## src/rtl/instr_fetch.sv

```systemverilog
// Instruction fetch stage.
//
// Drives a word-indexed instruction memory with a 1-cycle read latency and
// tracks the single outstanding response. The fetched {pc, instr} pair goes
// to decode over a valid/ready handshake. Branch/jump redirects come from
// execute. Misaligned redirect targets and out-of-range PCs raise a sticky
// fault.
//
// Parameters:
//   RESET_PC    byte PC loaded on reset (4-byte aligned)
//   IMEM_DEPTH  number of 32-bit words; word index >= IMEM_DEPTH faults
//
// Ports:
//   clk, rst        clock (rising edge), asynchronous active-high reset
//   fetch_en        permits new fetch issue
//   redirect_valid  one-cycle redirect request, target in redirect_pc
//   imem_addr       word index (pc >> 2) to memory
//   imem_rd_en      memory read enable
//   imem_instr      memory read data, valid the cycle after imem_rd_en
//   if_valid        instruction available to decode
//   if_ready        decode accepts the instruction
//   if_pc           byte PC of the presented instruction
//   if_instr        presented instruction (memory data pass-through)
//   fetch_fault     sticky fault flag
//   fault_pc        PC that caused the fault
//
// Optional build macro INSTR_FETCH_PERF_EN adds perf_fetch_cnt (accepted
// instructions) and perf_stall_cnt (cycles with if_valid & !if_ready).

module instr_fetch #(
  parameter logic [31:0] RESET_PC   = 32'h0000_0000,
  parameter int unsigned IMEM_DEPTH = 1024
) (
  input  logic        clk,
  input  logic        rst,
  input  logic        fetch_en,
  input  logic        redirect_valid,
  input  logic [31:0] redirect_pc,
  output logic [31:0] imem_addr,
  output logic        imem_rd_en,
  input  logic [31:0] imem_instr,
  output logic        if_valid,
  input  logic        if_ready,
  output logic [31:0] if_pc,
  output logic [31:0] if_instr,
  output logic        fetch_fault,
`ifdef INSTR_FETCH_PERF_EN
  output logic [31:0] fault_pc,
  output logic [31:0] perf_fetch_cnt,
  output logic [31:0] perf_stall_cnt
`else
  output logic [31:0] fault_pc
`endif
);

  typedef enum logic [1:0] {StIdle, StRun, StFault} state_e;

  state_e      state_q, state_d;
  logic [31:0] pc_q, pc_d;
  logic [31:0] req_pc_q, req_pc_d;
  logic        resp_vld_q, resp_vld_d;
  logic        fault_q, fault_d;
  logic [31:0] fault_pc_q, fault_pc_d;

  logic [31:0] word_idx;
  logic        in_range;
  logic        slot_ok;
  logic        issue;
  logic        out_of_range;
  logic        fire;

  assign word_idx = {2'b00, pc_q[31:2]};
  assign in_range = word_idx < 32'(IMEM_DEPTH);

  // A new request may go out only if the response slot is empty or is being
  // drained this cycle; the memory output then changes exactly when decode
  // has taken the old word.
  assign slot_ok      = (state_q == StRun) & fetch_en & ~redirect_valid &
                        (~resp_vld_q | if_ready);
  assign issue        = slot_ok & in_range;
  assign out_of_range = slot_ok & ~in_range;

  assign if_valid    = resp_vld_q & ~redirect_valid & (state_q != StIdle);
  assign fire        = if_valid & if_ready;
  assign if_pc       = req_pc_q;
  assign if_instr    = imem_instr;
  assign imem_addr   = word_idx;
  assign imem_rd_en  = issue;
  assign fetch_fault = fault_q;
  assign fault_pc    = fault_pc_q;

  always_comb begin
    state_d    = state_q;
    pc_d       = pc_q;
    req_pc_d   = req_pc_q;
    resp_vld_d = resp_vld_q;
    fault_d    = fault_q;
    fault_pc_d = fault_pc_q;

    if (state_q == StIdle) begin
      // Redirects are ignored until fetching has been enabled once.
      if (fetch_en) begin
        state_d = StRun;
      end
    end else if (redirect_valid) begin
      // Anything in flight or presented belongs to the wrong path.
      resp_vld_d = 1'b0;
      pc_d       = redirect_pc;
      if (redirect_pc[1:0] == 2'b00) begin
        state_d = StRun;
        fault_d = 1'b0;
      end else begin
        state_d    = StFault;
        fault_d    = 1'b1;
        fault_pc_d = redirect_pc;
      end
    end else begin
      if (issue) begin
        req_pc_d   = pc_q;
        pc_d       = pc_q + 32'd4;
        resp_vld_d = 1'b1;
      end else if (fire) begin
        resp_vld_d = 1'b0;
      end
      // A pending response is still delivered after an out-of-range fault.
      if (out_of_range) begin
        state_d    = StFault;
        fault_d    = 1'b1;
        fault_pc_d = pc_q;
      end
    end
  end

  always_ff @(posedge clk or posedge rst) begin
    if (rst) begin
      state_q    <= StIdle;
      pc_q       <= RESET_PC;
      req_pc_q   <= RESET_PC;
      resp_vld_q <= 1'b0;
      fault_q    <= 1'b0;
      fault_pc_q <= 32'h0;
    end else begin
      state_q    <= state_d;
      pc_q       <= pc_d;
      req_pc_q   <= req_pc_d;
      resp_vld_q <= resp_vld_d;
      fault_q    <= fault_d;
      fault_pc_q <= fault_pc_d;
    end
  end

`ifdef INSTR_FETCH_PERF_EN
  logic [31:0] perf_fetch_q;
  logic [31:0] perf_stall_q;

  always_ff @(posedge clk or posedge rst) begin
    if (rst) begin
      perf_fetch_q <= 32'h0;
      perf_stall_q <= 32'h0;
    end else begin
      if (fire) begin
        perf_fetch_q <= perf_fetch_q + 32'd1;
      end
      if (if_valid & ~if_ready) begin
        perf_stall_q <= perf_stall_q + 32'd1;
      end
    end
  end

  assign perf_fetch_cnt = perf_fetch_q;
  assign perf_stall_cnt = perf_stall_q;
`endif

endmodule

```

## config.mk

```make
export PLATFORM = ihp-sg13g2
export DESIGN_NAME = instr_fetch
export DESIGN_NICKNAME = d
export VERILOG_FILES = /design/src/rtl/instr_fetch.sv
export SDC_FILE = /design/constraint.sdc
export NUM_CORES = 1
export LEC_CHECK = 0
export ABC_AREA = 1
export BUFFER_PORTS_ARGS = -buffer_cell sg13g2_buf_4
export CORE_MARGIN = 20
export CORE_UTILIZATION = 24
export CTS_CLUSTER_DIAMETER = 100
export DETAILED_ROUTE_END_ITERATION = 7
export GPL_TIMING_DRIVEN = 0
export MAX_ROUTING_LAYER = Metal4
export REMOVE_ABC_BUFFERS = 1
export SYNTH_ARGS = -nofsm -noshare
export SYNTH_HDL_FRONTEND = slang
export SYNTH_SLANG_ARGS = --single-unit
```

## constraint.sdc

```tcl
create_clock -name clk -period 2 [get_ports clk]
set_input_delay 0.2 -clock clk [delete_from_list [all_inputs] [get_ports clk]]
set_output_delay 0.2 -clock clk [all_outputs]
set_load 0.03 [all_outputs]
```

---- Yosys cells after proc, flatten, opt, wreduce, memory -nomap -nowiden ----
Cells that the tools add are included.
word-level totals
  flip-flop bits (word level) ............. 100
  input bits .............................. 69
cells by class
  mux-type cells .......................... 16
  reductions and logical operators ........ 13
  add/subtract/negate cells ............... 1
  equality and inequality tests ........... 3
  bitwise gates (word level) .............. 13
  magnitude comparators ................... 1
operators by type and width
  operator                                                                         number
  32-bit two-way mux                                                               5
  32-bit by 3-bit adder with 32-bit output (second input constant)                 1
  30-bit by 11-bit less-than comparator with 1-bit output (second input constant)  1
  2-bit two-way mux                                                                5
  1-bit bitwise AND                                                                8
  2-bit AND reduction                                                              4
  1-bit two-way mux                                                                6
  3-bit AND reduction                                                              2
  2-bit nonzero test                                                               3
  3-bit nonzero test                                                               2
  2-bit zero test                                                                  2
  2-bit inequality test (second input constant)                                    2
  1-bit NOT                                                                        4
  2-bit by 1-bit equality test with 1-bit output (second input constant)           1
  1-bit bitwise OR                                                                 1

---- Logic depth before layout (Yosys ltp) ----
Gate-level depths: netlist of the first run.
  depth in word-level cells ............... 8
  mapped depth ............................ 11

---- Worst setup path after synthesis of the first run ----
Ideal clock, no wire load.
  kind .................................... register to register
  start ................................... reg pc_q[2]
  end ..................................... reg pc_q[29]
  period minus slack after synthesis ...... 1,578 ps
  setup time .............................. 121 ps
  stages on the path, launching flop included .. 12
  setup slack ............................. 422 ps
  data arrival time ....................... 1,457 ps
  required time ........................... 1,879 ps
  buffers on the path ..................... 0
  path through ............................ dfrbpq_1 -> nand3_1 -> nor3_2 -> nand4_1 -> nor3_2 -> nand4_1 -> nor3_1 -> nand4_1 -> nor3_2 -> nand4_1 -> nand2_1 -> a21oi_2
between the ends
  word-level cells in the longest chain between the ends .. 4
RTL lines
  item                                                     line  text
  from (decl)                                              59    logic [31:0] pc_q, pc_d;
  from (signal assigned)                                   144   pc_q <= pc_d;
  30-bit by 11-bit less-than comparator with 1-bit output  73    assign in_range = word_idx < 32'(IMEM_DEPTH);
  1-bit bitwise AND                                        80    assign issue = slot_ok & in_range;
  2-bit nonzero test (no source line)                      --
  2-bit AND reduction (no source line)                     --
Parallel ways exist; a longest one is shown, timed or not. The select of a mux whose other input is x is not followed.
A chain may end at the register's enable or synchronous reset.

---- Worst setup path after layout of the first run ----
  start ................................... reg pc_q[4]
  end ..................................... reg pc_q[31]
The elaborated chain is that of the path after synthesis.

==> results of run 1 <==
## repair_timing
action / 4_1_cts / 5_1_grt
setup buffers: 6 / 9
pin swaps: 5 / 12
endpoints found under the setup margin: 94 / 35
gates resized for setup: 30 / 14
## final timing paths
check	end	slack [ps]	cells after the start
worst max register to register	pc_q[31]	40	13
worst min register to register	if_pc[26]	270	1
worst min-delay path	pc_q[0]	80	3
min in group asynchronous	if_pc[28]	400	4
max in group asynchronous	resp_vld_q	1060	6
worst max-delay path	pc_q[31]	40	13
## layout make-up
type	count	area (um2)	share of cell area, %
inverter	40	229	2.04
sequential	100	4910	43.7
multi-input combinational	276	2710	24.1
timing repair buffer	202	2560	22.8
tie	2	14.5	0.129
clock inverter	12	65.3	0.581
clock buffer	17	749	6.67
## where the power goes
| group | internal, mW | switching (mW) | total [mW] |
|---|---|---|---|
| clock | 1.22 | 0.635 | 1.85 |
| sequential | 3.54 | 0.294 | 3.84 |
| combinational | 1.00 | 1.27 | 2.27 |
## sequential cells by signal, summed over array words and instances, names as in the netlist
signal       count
fault_pc        32
resp_vld_q       1
fetch_fault      1
pc_q            32
if_pc           32
state_q          2
## stage by stage
stage | utilization (%) | worst slack [ps] | cell area (um2) | total power, mW
finish | 33.1 | 38.9 | 11200 | 7.96
global route | 33.1 | -194 | 11200 | 8.33
CTS | 32.7 | 22.9 | 11100 | 8.02
detailed placement | 29.9 | -1250 | 10200 | 6.09
global placement | 28.7 | -2840 | 9740 | 6.04
floorplan | - | -1080 | 7810 | 4.98
## cells in the final DEF, fill, tap and decap left out, types with 2 or more instances in the layout
cell type	Yosys	layout
dfrbpq_2	0	5
nand2_1	55	54
nand4_1	8	8
a21o_1	11	11
tielo	1	2
nor3_2	3	4
buf_8	0	4
nor2_1	40	39
buf_2	0	9
nor4_1	5	4
buf_16	0	16
inv_2	2	3
inv_1	38	48
buf_1	83	48
a21oi_1	41	41
nor2b_1	22	21
mux2_1	25	25
nand3_1	6	6
a21oi_2	2	2
dfrbpq_1	100	95
o21ai_1	45	45
buf_4	2	142
a22oi_1	8	8
## kinds of logic after synthesis
family	after synthesis	share of synthesized area [%]
multiplexers	25	5.37
buffers and inverters	126	10.3
AO/OA/AOI/OAI	107	12.3
other	1	0.0859
flip-flops	100	58.0
AND/OR/NAND/NOR	144	14.0
## worst max-delay path, stage by stage, from the launching register on
cell	delay (ps)
dfrbpq_2	180
nand3_1	80
buf_4	100
nor3_2	120
nand4_1	120
buf_4	110
nor3_2	150
nand4_1	220
nor3_2	170
nand4_1	180
nor3_2	160
nand4_1	130
nand2_1	80
a21oi_2	50
## routing by layer
layer / global-route usage [%] / vias to the layer above / share of wire, %
Metal1: - / 1959 / -
Metal2: 12.9 / 1717 / 49
Metal3: 10.5 / 23 / 50
Metal4: 0 / 0 / 0.58
Metal5: - / - / 0
==> reports/summary.log, run 1 <==
INFO  cts            clkSinkCount=100
INFO  timing         post-route-period-util=98.1%
INFO  setup_path     start_kind=flip-flop
INFO  grt            grt_remaining_overflow=0
INFO  hold_path      timing.hold.worst.start=redirect_pc[0]
INFO  setup_path     setup.worst_path.start=pc_q[4]
INFO  setup_path     crit_arrival=2140ps
INFO  cts            hold_buffers=0
INFO  floorplan      ioPinCount=200
INFO  detailed_routing detail_route.drc_violations=0
INFO  timing         worst_hold_slack=76.2ps
INFO  timing         timing.fmax=510MHz
INFO  cts            ctsRootBufferMaster=buf_8
INFO  detailed_routing wl_metal2=11100um
INFO  detailed_routing antenna_left=0
INFO  finish         fillers=2209
INFO  power          peakVddDrop=5.04mV
INFO  floorplan      chipHeight=228um
INFO  logic_synthesis yosysWarningCount=1
INFO  finish         insertedDiodeCount=0
INFO  placed_design  place.detailed.instances=610
INFO  placed_design  place.gp.congestion=0.677
INFO  cts            clk_pin_slew_worst_paths=30ps
INFO  finish         area_growth_syn_to_layout=32.9%
INFO  detailed_routing metal3_wirelength=11300um
INFO  logic_synthesis synth.largest_area_cell=dfrbpq_1
INFO  detailed_routing detailroute.via_count=3699
INFO  floorplan      floorplan.initialDensity=24.9%
INFO  logic_synthesis synthCells=503
INFO  detailed_routing drt-initial-drc-count=142
INFO  cts            cts-buffers-inserted=17
INFO  cts            h-tree-depth=4
INFO  timing         finalClockSkew=13.3ps
INFO  grt            grt_antenna_before_repair=0
INFO  floorplan      tapcell.inserted=0
INFO  detailed_routing routed-wl-metal4=130um
INFO  timing         slew_viol_final=0
INFO  logic_synthesis mean_post_synth_cell_area=16.8um2
INFO  setup_path     setup.worst_path.end_class=flip-flop
INFO  timing         tightestPinTransition=269ps
INFO  finish         drive_above_1_share=29.3%
INFO  grt            number_of_global_route_vias_before_repair=4102
INFO  logic_synthesis synth_top_flop_cell=dfrbpq_1
INFO  logic_synthesis synth_sequential_area_ratio=58.0%
INFO  grt            grt_pass1_wl=32500um
INFO  logic_synthesis synth.most_common_cell=dfrbpq_1
INFO  status         result_of_the_run=finished, violations left
INFO  placed_design  buffer_ports.inserted=133
INFO  detailed_routing first_pass_iters=6
INFO  timing         rsz0062_at_grt=yes
INFO  cts            cts.path.max_buffers=2
INFO  power          leakagePower=1500nW
INFO  floorplan      placement_rows=48
INFO  logic_synthesis post_synth_instance_area=0.00845mm2
INFO  finish         finish.net_count=708
INFO  cts            clock_tree_from_tritoncts=built
INFO  logic_synthesis synth_top_cells_by_count=100 x dfrbpq_1, 83 x buf_1, 55 x nand2_1
INFO  flow_run       maxCapViolations=0
INFO  logic_synthesis yosysTopAreaCellShare=58.0%
INFO  floorplan      die_w=228um
INFO  timing         max-slew-margin-rel=89.3%
INFO  floorplan      die_area=0.0518mm2
INFO  floorplan      placeableCoreArea=0.0340mm2
INFO  logic_synthesis synth.distinct_cells=24
INFO  logic_synthesis yosys-top-cells-area=dfrbpq_1 58%, buf_1 7.1%, mux2_1 5.4%, o21ai_1 4.8%, nand2_1 4.7%
INFO  power          power_per_cell_area=709mW/mm2
INFO  timing         timing.setup.tns=0ps
INFO  timing         drv_fanout=1
INFO  detailed_routing route.final.wire_length=22500um
INFO  status         violations=max-fanout violations
INFO  setup_path     crit_path_max_fanout=4
INFO  setup_path     path_class=flip-flop to flip-flop
INFO  detailed_routing post_drt_wl_per_cell=34.6um
INFO  logic_synthesis ys_seq_elements=100
INFO  hold_path      hp-class=input port to flip-flop
INFO  detailed_routing vias_per_cell=5.70
INFO  finish         final-instance-count-excl-fill=649
INFO  timing         final-setup-viol-count=0
INFO  grt            grt_start_max_net_pins=17
INFO  cts            clk_latency=310ps
INFO  placed_design  place_hpwl=17900um
INFO  setup_path     critical_path.reg2reg.startpoint=pc_q[4]
INFO  timing         hold_violation_count_in_the_final_report=0
INFO  grt            gr-usage-all-layers=8.01%
INFO  setup_path     critical_path_required=2180ps
INFO  timing         finalCriticalPeriod=1960ps
(Power assumes the default switching activity.)
==> run 2, diff against run 1 <==
Clock period 2 ns to 1.72 ns, I/O delays scaled along.
==> run 2 against run 1 <==
The flow finishes with violations (max-fanout violations, negative setup slack). Sequential power rose by 16%. Core utilization rose by 3.3 points. Non-clock buffer count grew 32. Sequential share of layout area decreased by 3.9 points. Final cell count increased by 4.9%. Clock skew fell by 0.64 ps. Maximum frequency up 10%.
==> reports/summary.log, run 2 (synthesized netlist as in run 1, its figures left out) <==
INFO  grt            gr-usage-all-layers=8.21% [was 8.01%]
INFO  floorplan      chipHeight=228um [unchanged]
INFO  floorplan      floorplan.initialDensity=24.9% [unchanged]
INFO  timing         slew_viol_final=0 [unchanged]
INFO  detailed_routing metal3_wirelength=11500um [was 11300 um]
INFO  timing         hold_violation_count_in_the_final_report=0 [unchanged]
INFO  setup_path     crit_path_max_incr_delay=180ps [was 220 ps]
INFO  placed_design  buffer_ports.inserted=133 [unchanged]
INFO  finish         finish.net_count=740 [was 708]
INFO  finish         mostFrequentLayoutCell=buf_4 [unchanged]
INFO  setup_path     crit_path_max_fanout=3 [was 4]
INFO  cts            h-tree-depth=4 [unchanged]
INFO  setup_path     setup.worst_path.end_class=flip-flop [unchanged]
INFO  detailed_routing route.final.wire_length=23400um [was 22500 um]
INFO  detailed_routing antenna_left=0 [unchanged]
INFO  setup_path     r2r_setup_slack=-60ps [was 40 ps]
INFO  cts            clkSinkCount=100 [unchanged]
INFO  hold_path      hp-class=input port to flip-flop [unchanged]
INFO  floorplan      tapcell.inserted=0 [unchanged]
INFO  timing         rsz0062_at_grt=yes [unchanged]
INFO  timing         tightestPinTransition=275ps [was 269 ps]
INFO  setup_path     crit_arrival=1960ps [was 2140 ps]
INFO  floorplan      die_area=0.0518mm2 [unchanged]
INFO  timing         postLayoutSetupSlackWorst=-63.4ps [was 38.9 ps]
INFO  setup_path     critical_path_required=1900ps [was 2180 ps]
INFO  setup_path     worst_r2r_endpoint=pc_q[31] [unchanged]
INFO  detailed_routing first_pass_iters=6 [unchanged]
INFO  setup_path     slowest_stage=dfrbpq_2 [was nand4_1]
INFO  timing         finalClockSkew=12.7ps [was 13.3 ps]
INFO  timing         final-setup-viol-count=3 [was 0]
INFO  hold_path      timing.hold.worst.start=redirect_pc[1] [was redirect_pc[0]]
INFO  cts            clock_tree_from_tritoncts=built [unchanged]
INFO  cts            cts-buffers-inserted=17 [unchanged]
INFO  setup_path     rr_worst_depth=13 [unchanged]
INFO  setup_path     cell_chain_of_the_critical_path=nand3_1, buf_4, nor3_2, nand4_1, buf_4, nor3_2, nand4_1, nor3_2, nand4_1, nor3_2, nand4_1, nand2_1, a21oi_2 [unchanged]
INFO  setup_path     start_kind=flip-flop [unchanged]
INFO  timing         max-slew-margin-rel=89.0% [was 89.3%]
INFO  floorplan      placement_rows=48 [unchanged]
INFO  cts            clk_pin_slew_worst_paths=30ps [about the same]
INFO  power          leakagePower=1460nW [was 1500 nW]
INFO  cts            ctsRootBufferMaster=buf_8 [unchanged]
INFO  setup_path     critical_path.reg2reg.startpoint=pc_q[2] [was pc_q[4]]
INFO  finish         fillers=2155 [was 2209]
INFO  detailed_routing wl_metal2=11700um [was 11100 um]
INFO  grt            grt_remaining_overflow=0 [unchanged]
INFO  cts            clk_latency=310ps [about the same]
INFO  flow_run       maxCapViolations=0 [unchanged]
INFO  floorplan      ioPinCount=200 [unchanged]
INFO  finish         drive_above_1_share=35.4% [was 29.3%]
INFO  detailed_routing detailroute.via_count=3871 [was 3699]
INFO  timing         timing.setup.tns=-165ps [was 0 ps]
INFO  timing         drv_fanout=1 [unchanged]
INFO  placed_design  place_hpwl=17900um [unchanged]
INFO  grt            number_of_global_route_vias_before_repair=4204 [was 4102]
INFO  status         violations=max-fanout violations, negative setup slack [was max-fanout violations]
INFO  cts            cts.path.max_buffers=2 [unchanged]
INFO  grt            grt_start_max_net_pins=17 [unchanged]
INFO  detailed_routing detail_route.drc_violations=0 [unchanged]
INFO  finish         insertedDiodeCount=0 [unchanged]
INFO  placed_design  place.gp.congestion=0.677 [unchanged]
INFO  hold_path      worst_hold_path.endpoint=pc_q[1] [was pc_q[0]]
INFO  finish         area_growth_syn_to_layout=46.1% [was 32.9%]
INFO  timing         post-route-period-util=104% [was 98.1%]
INFO  setup_path     path_class=flip-flop to flip-flop [unchanged]
INFO  power          peakVddDrop=8.54mV [was 5.04 mV]
INFO  floorplan      die_w=228um [unchanged]
INFO  finish         mostFrequentLayoutCells=135 x buf_4, 93 x dfrbpq_1, 62 x buf_1 [was 142 x buf_4, 95 x dfrbpq_1, 54 x nand2_1]
INFO  detailed_routing vias_per_cell=5.68 [was 5.70]
INFO  floorplan      placeableCoreArea=0.0340mm2 [unchanged]
INFO  status         result_of_the_run=finished, violations left [unchanged]
INFO  hold_path      worstHoldPathCells=3 [unchanged]
INFO  grt            grt_pass1_wl=33300um [was 32500 um]
INFO  grt            grt_antenna_before_repair=0 [unchanged]
INFO  timing         finalCriticalPeriod=1780ps [was 1960 ps]
INFO  detailed_routing routed-wl-metal4=173um [was 130 um]
INFO  finish         final_core_util=36.3% [was 33.1%]
INFO  power          power_per_cell_area=802mW/mm2 [was 709 mW/mm2]
INFO  detailed_routing post_drt_wl_per_cell=34.4um [was 34.6 um]
INFO  detailed_routing drt-initial-drc-count=163 [was 142]
INFO  timing         timing.fmax=561MHz [was 510 MHz]
==> run 2: cell types whose count changed in the layout (fill, tap and decap cells not counted), moves of 7 or more <==
cell     previous run  this run
buf_1              48        62
buf_8               4        11
buf_4             142       135
a21oi_2             2        15
buf_16             16        33
a21oi_1            41        28
nor2_1             39        24
nor2_2              1        16
==> run 2: per-stage QoR <==
| step | area, um2 | worst slack [ps] | std cells | hold slack (ps) | power [mW] |
|---|---|---|---|---|---|
| 2_1_floorplan | 7810 | -1360 | 418 | 271 | 5.80 |
| 3_3_place_gp | 9740 | -3120 | 551 | 268 | 7.03 |
| 4_1_cts | 11900 | -204 | 665 | 25.8 | 9.72 |
| 3_5_place_dp | 10200 | -1510 | 610 | 270 | 7.09 |
| 6_report | 12300 | -63.4 | 681 | 47.7 | 9.90 |
| 5_1_grt | 12300 | -286 | 681 | 34.3 | 10.3 |
==> run 2: final cells by class <==
class / instances / area (um2) / area share (%)
repair buffers: 234 / 3510 / 28.4
tie cells: 2 / 14.5 / 0.118
clock inverters: 12 / 65.3 / 0.529
multi-input cells: 276 / 2830 / 22.9
flip-flops and latches: 100 / 4910 / 39.8
clock buffers: 17 / 749 / 6.07
inverters: 40 / 263 / 2.13
==> run 2: where the power goes <==
part,switching [mW],internal (mW)
clock network,0.737,1.41
registers,0.345,4.12
logic,1.64,1.64
total,2.72,7.17
==> run 2: layer usage <==
metal / global-route usage [%] / vias to the layer above / part of all wire [%]
Metal5: - / - / 0
Metal4: 0 / 0 / 0.74
Metal3: 10.6 / 31 / 49
Metal2: 13.4 / 1815 / 50
Metal1: - / 2025 / -
==> run 2: how the worst max path moves through the flow <==
stage	startpoint	to	slack, ps	cells past startpoint
6_report	pc_q[2]	pc_q[31]	-60	13
5_1_grt	pc_q[2]	pc_q[29]	-290	13
4_1_cts	pc_q[4]	pc_q[31]	-200	13
3_5_place_dp	redirect_valid	pc_q[23]	-1510	18
3_3_place_gp	pc_q[19]	pc_q[31]	-3120	9
2_1_floorplan	pc_q[19]	pc_q[29]	-1360	9
==> run 2: critical path, delay by kind of cell, from the launching register on <==
| family | cells | cell delay (ps) |
|---|---|---|
| simple gates | 10 | 1210 |
| buf+inv | 2 | 210 |
| flops | 1 | 180 |
| compound gates | 1 | 50 |
==> run 2: repair_timing <==
| item | 4_1_cts | 5_1_grt |
|---|---|---|
| setup buffers | 30 | 18 |
| gates resized for setup | 101 | 46 |
| pin swaps | 15 | 17 |
| hold buffers | 0 | 0 |
| setup endpoints to repair | 97 | 76 |
==> run 3, diff against run 2 <==
Settings changed: PLACE_DENSITY from default to 0.56.
==> run 3 against run 2 <==
The flow still finishes with violations (max-fanout violations, negative setup slack). Sequential share of layout area fell by 1.4 points. Core utilization up 1.4 points. Global-route usage increased by 0.34 points. Sequential cell count stayed put. Critical path depth unchanged. Clock skew fell by 8.4 ps. Clock-buffer cell count is the same. Routed wire length up 3.6%. Maximum frequency shrank 2.5%. Cell area rose by 3.8%. Sequential power barely moved.
==> reports/summary.log, run 3 (synthesized netlist as in run 1, its figures left out) <==
INFO  status         result_of_the_run=finished, violations left [unchanged]
INFO  status         violations=max-fanout violations, negative setup slack [unchanged]
INFO  grt            grt_pass1_wl=35000um [was 33300 um]
INFO  cts            hold_buffers=0 [unchanged]
INFO  floorplan      die_area=0.0518mm2 [unchanged]
INFO  timing         slew_viol_final=0 [unchanged]
INFO  setup_path     crit_path_max_fanout=3 [unchanged]
INFO  setup_path     setup.worst_path.end_class=flip-flop [unchanged]
INFO  detailed_routing routed-wl-metal4=309um [was 173 um]
INFO  setup_path     critical_path_required=1900ps [about the same]
INFO  finish         area_growth_syn_to_layout=51.6% [was 46.1%]
INFO  detailed_routing first_pass_iters=6 [unchanged]
INFO  detailed_routing route.final.wire_length=24300um [was 23400 um]
INFO  finish         drive_above_1_share=38.4% [was 35.4%]
INFO  floorplan      placement_rows=48 [unchanged]
INFO  finish         insertedDiodeCount=0 [unchanged]
INFO  placed_design  place.gp.congestion=0.687 [was 0.677]
INFO  timing         final-setup-viol-count=3 [unchanged]
INFO  detailed_routing wl_metal2=12400um [was 11700 um]
INFO  cts            ctsRootBufferMaster=buf_8 [unchanged]
INFO  timing         tightestPinTransition=266ps [was 275 ps]
INFO  setup_path     r2r_setup_slack=-110ps [was -60 ps]
INFO  finish         mostFrequentLayoutCell=buf_4 [unchanged]
INFO  grt            grt_antenna_before_repair=0 [unchanged]
INFO  placed_design  dpl_cell_area=0.0101mm2 [was 0.0102 mm2]
INFO  timing         hold_violation_count_in_the_final_report=0 [unchanged]
INFO  grt            grt_remaining_overflow=0 [unchanged]
INFO  timing         finalClockSkew=4.31ps [was 12.7 ps]
INFO  floorplan      tapcell.inserted=0 [unchanged]
INFO  setup_path     start_kind=flip-flop [unchanged]
INFO  timing         postLayoutSetupSlackWorst=-109ps [was -63.4 ps]
INFO  detailed_routing detail_route.drc_violations=0 [unchanged]
INFO  timing         rsz0062_at_grt=yes [unchanged]
INFO  cts            cts.path.max_buffers=2 [unchanged]
INFO  placed_design  buffer_ports.inserted=133 [unchanged]
INFO  cts            clk_pin_slew_worst_paths=30ps [about the same]
INFO  hold_path      hp-class=input port to flip-flop [unchanged]
INFO  flow_run       maxCapViolations=0 [unchanged]
INFO  detailed_routing detailroute.via_count=4009 [was 3871]
INFO  finish         final_core_util=37.7% [was 36.3%]
INFO  floorplan      chipHeight=228um [unchanged]
INFO  grt            gr-usage-all-layers=8.55% [was 8.21%]
INFO  setup_path     slowest_stage=dfrbpq_2 [unchanged]
INFO  placed_design  place_hpwl=18300um [was 17900 um]
INFO  setup_path     crit_path_max_incr_delay=190ps [was 180 ps]
INFO  timing         worst_hold_slack=53.9ps [was 47.7 ps]
INFO  power          leakagePower=1450nW [was 1460 nW]
INFO  setup_path     cell_chain_of_the_critical_path=nand3_1, buf_4, nor3_2, nand4_1, buf_4, nor3_2, nand4_1, nor3_2, nand4_1, nor3_2, nand4_1, nand2_1, a21oi_2 [unchanged]
INFO  finish         final-instance-count-excl-fill=683 [was 681]
INFO  floorplan      die_w=228um [unchanged]
INFO  floorplan      placeableCoreArea=0.0340mm2 [unchanged]
INFO  timing         max-slew-margin-rel=89.4% [was 89.0%]
INFO  floorplan      ioPinCount=200 [unchanged]
INFO  cts            clk_latency=300ps [was 310 ps]
INFO  placed_design  place.detailed.instances=605 [was 610]
INFO  cts            h-tree-depth=4 [unchanged]
INFO  cts            cts-buffers-inserted=17 [unchanged]
INFO  timing         timing.fmax=547MHz [was 561 MHz]
INFO  power          power_per_cell_area=785mW/mm2 [was 802 mW/mm2]
INFO  setup_path     crit_arrival=2010ps [was 1960 ps]
INFO  power          peakVddDrop=17.8mV [was 8.54 mV]
INFO  detailed_routing vias_per_cell=5.87 [was 5.68]
INFO  setup_path     path_class=flip-flop to flip-flop [unchanged]
INFO  detailed_routing antenna_left=0 [unchanged]
INFO  floorplan      floorplan.initialDensity=24.9% [unchanged]
INFO  detailed_routing drt-initial-drc-count=154 [was 163]
INFO  detailed_routing post_drt_wl_per_cell=35.6um [was 34.4 um]
INFO  finish         mostFrequentLayoutCells=135 x buf_4, 93 x dfrbpq_1, 53 x buf_1 [was 135 x buf_4, 93 x dfrbpq_1, 62 x buf_1]
INFO  timing         drv_fanout=1 [unchanged]
INFO  timing         post-route-period-util=106% [was 104%]
INFO  timing         finalCriticalPeriod=1830ps [was 1780 ps]
INFO  cts            clkSinkCount=100 [unchanged]
INFO  finish         post-route-cell-area=0.0128mm2 [was 0.0123 mm2]
INFO  detailed_routing metal3_wirelength=11600um [was 11500 um]
INFO  cts            clock_tree_from_tritoncts=built [unchanged]
INFO  finish         finish.net_count=742 [was 740]
INFO  grt            number_of_global_route_vias_before_repair=4339 [was 4204]
INFO  grt            grt_start_max_net_pins=17 [unchanged]
run 3: final timing paths:
kind	start	end	cells past startpoint
max in group asynchronous	rst	fault_pc[19]	6
worst max register to register	pc_q[2]	pc_q[29]	13
worst max-delay path	pc_q[2]	pc_q[29]	13
worst min-delay path	redirect_pc[1]	pc_q[1]	3
min in group asynchronous	rst	pc_q[3]	3
worst min register to register	if_pc[24]	if_pc[24]	1
run 3: area by class of cell:
| cell class | instances | area [um2] |
|---|---|---|
| Inverter | 40 | 267 |
| Fill cell | 2106 | 21200 |
| Tie cell | 2 | 14.5 |
| Timing Repair Buffer | 236 | 3930 |
| Clock buffer | 17 | 749 |
| Clock inverter | 12 | 65.3 |
| Sequential cell | 100 | 4910 |
| Multi-Input combinational cell | 276 | 2870 |
run 3: worst max-delay path, delay by kind of cell (launching register included):
family,cells,cell delay [ps]
buffers and inverters,2,210
flip-flops,1,190
AO/OA/AOI/OAI,1,60
AND/OR/NAND/NOR,10,1270
run 3: where the power goes:
part | internal [mW] | switching [mW]
Combinational | 1.72 | 1.68
Clock | 1.41 | 0.744
Sequential | 4.12 | 0.363
Total | 7.26 | 2.79
run 3: what timing repair did:
item / 4_1_cts / 5_1_grt
setup buffers: 53 / 20
endpoints found under the setup margin: 100 / 88
gates cloned: 0 / 0
pin swaps: 14 / 18
gates resized for setup: 121 / 71
run 3: routing by layer:
layer	global-route usage, %	share of wire (%)
Metal4	0.0255	1.3
Metal2	14.3	51
Metal3	10.8	48
Metal5	-	0
run 3: stage by stage:
stage | total power [mW] | setup WS [ps] | TNS (ps)
final | 10.0 | -109 | -321
after floorplan | 5.80 | -1360 | -87600
after global routing | 10.5 | -341 | -7790
after detailed placement | 7.11 | -1830 | -115100
after CTS | 9.80 | -264 | -2300
after global placement | 7.04 | -3070 | -302610
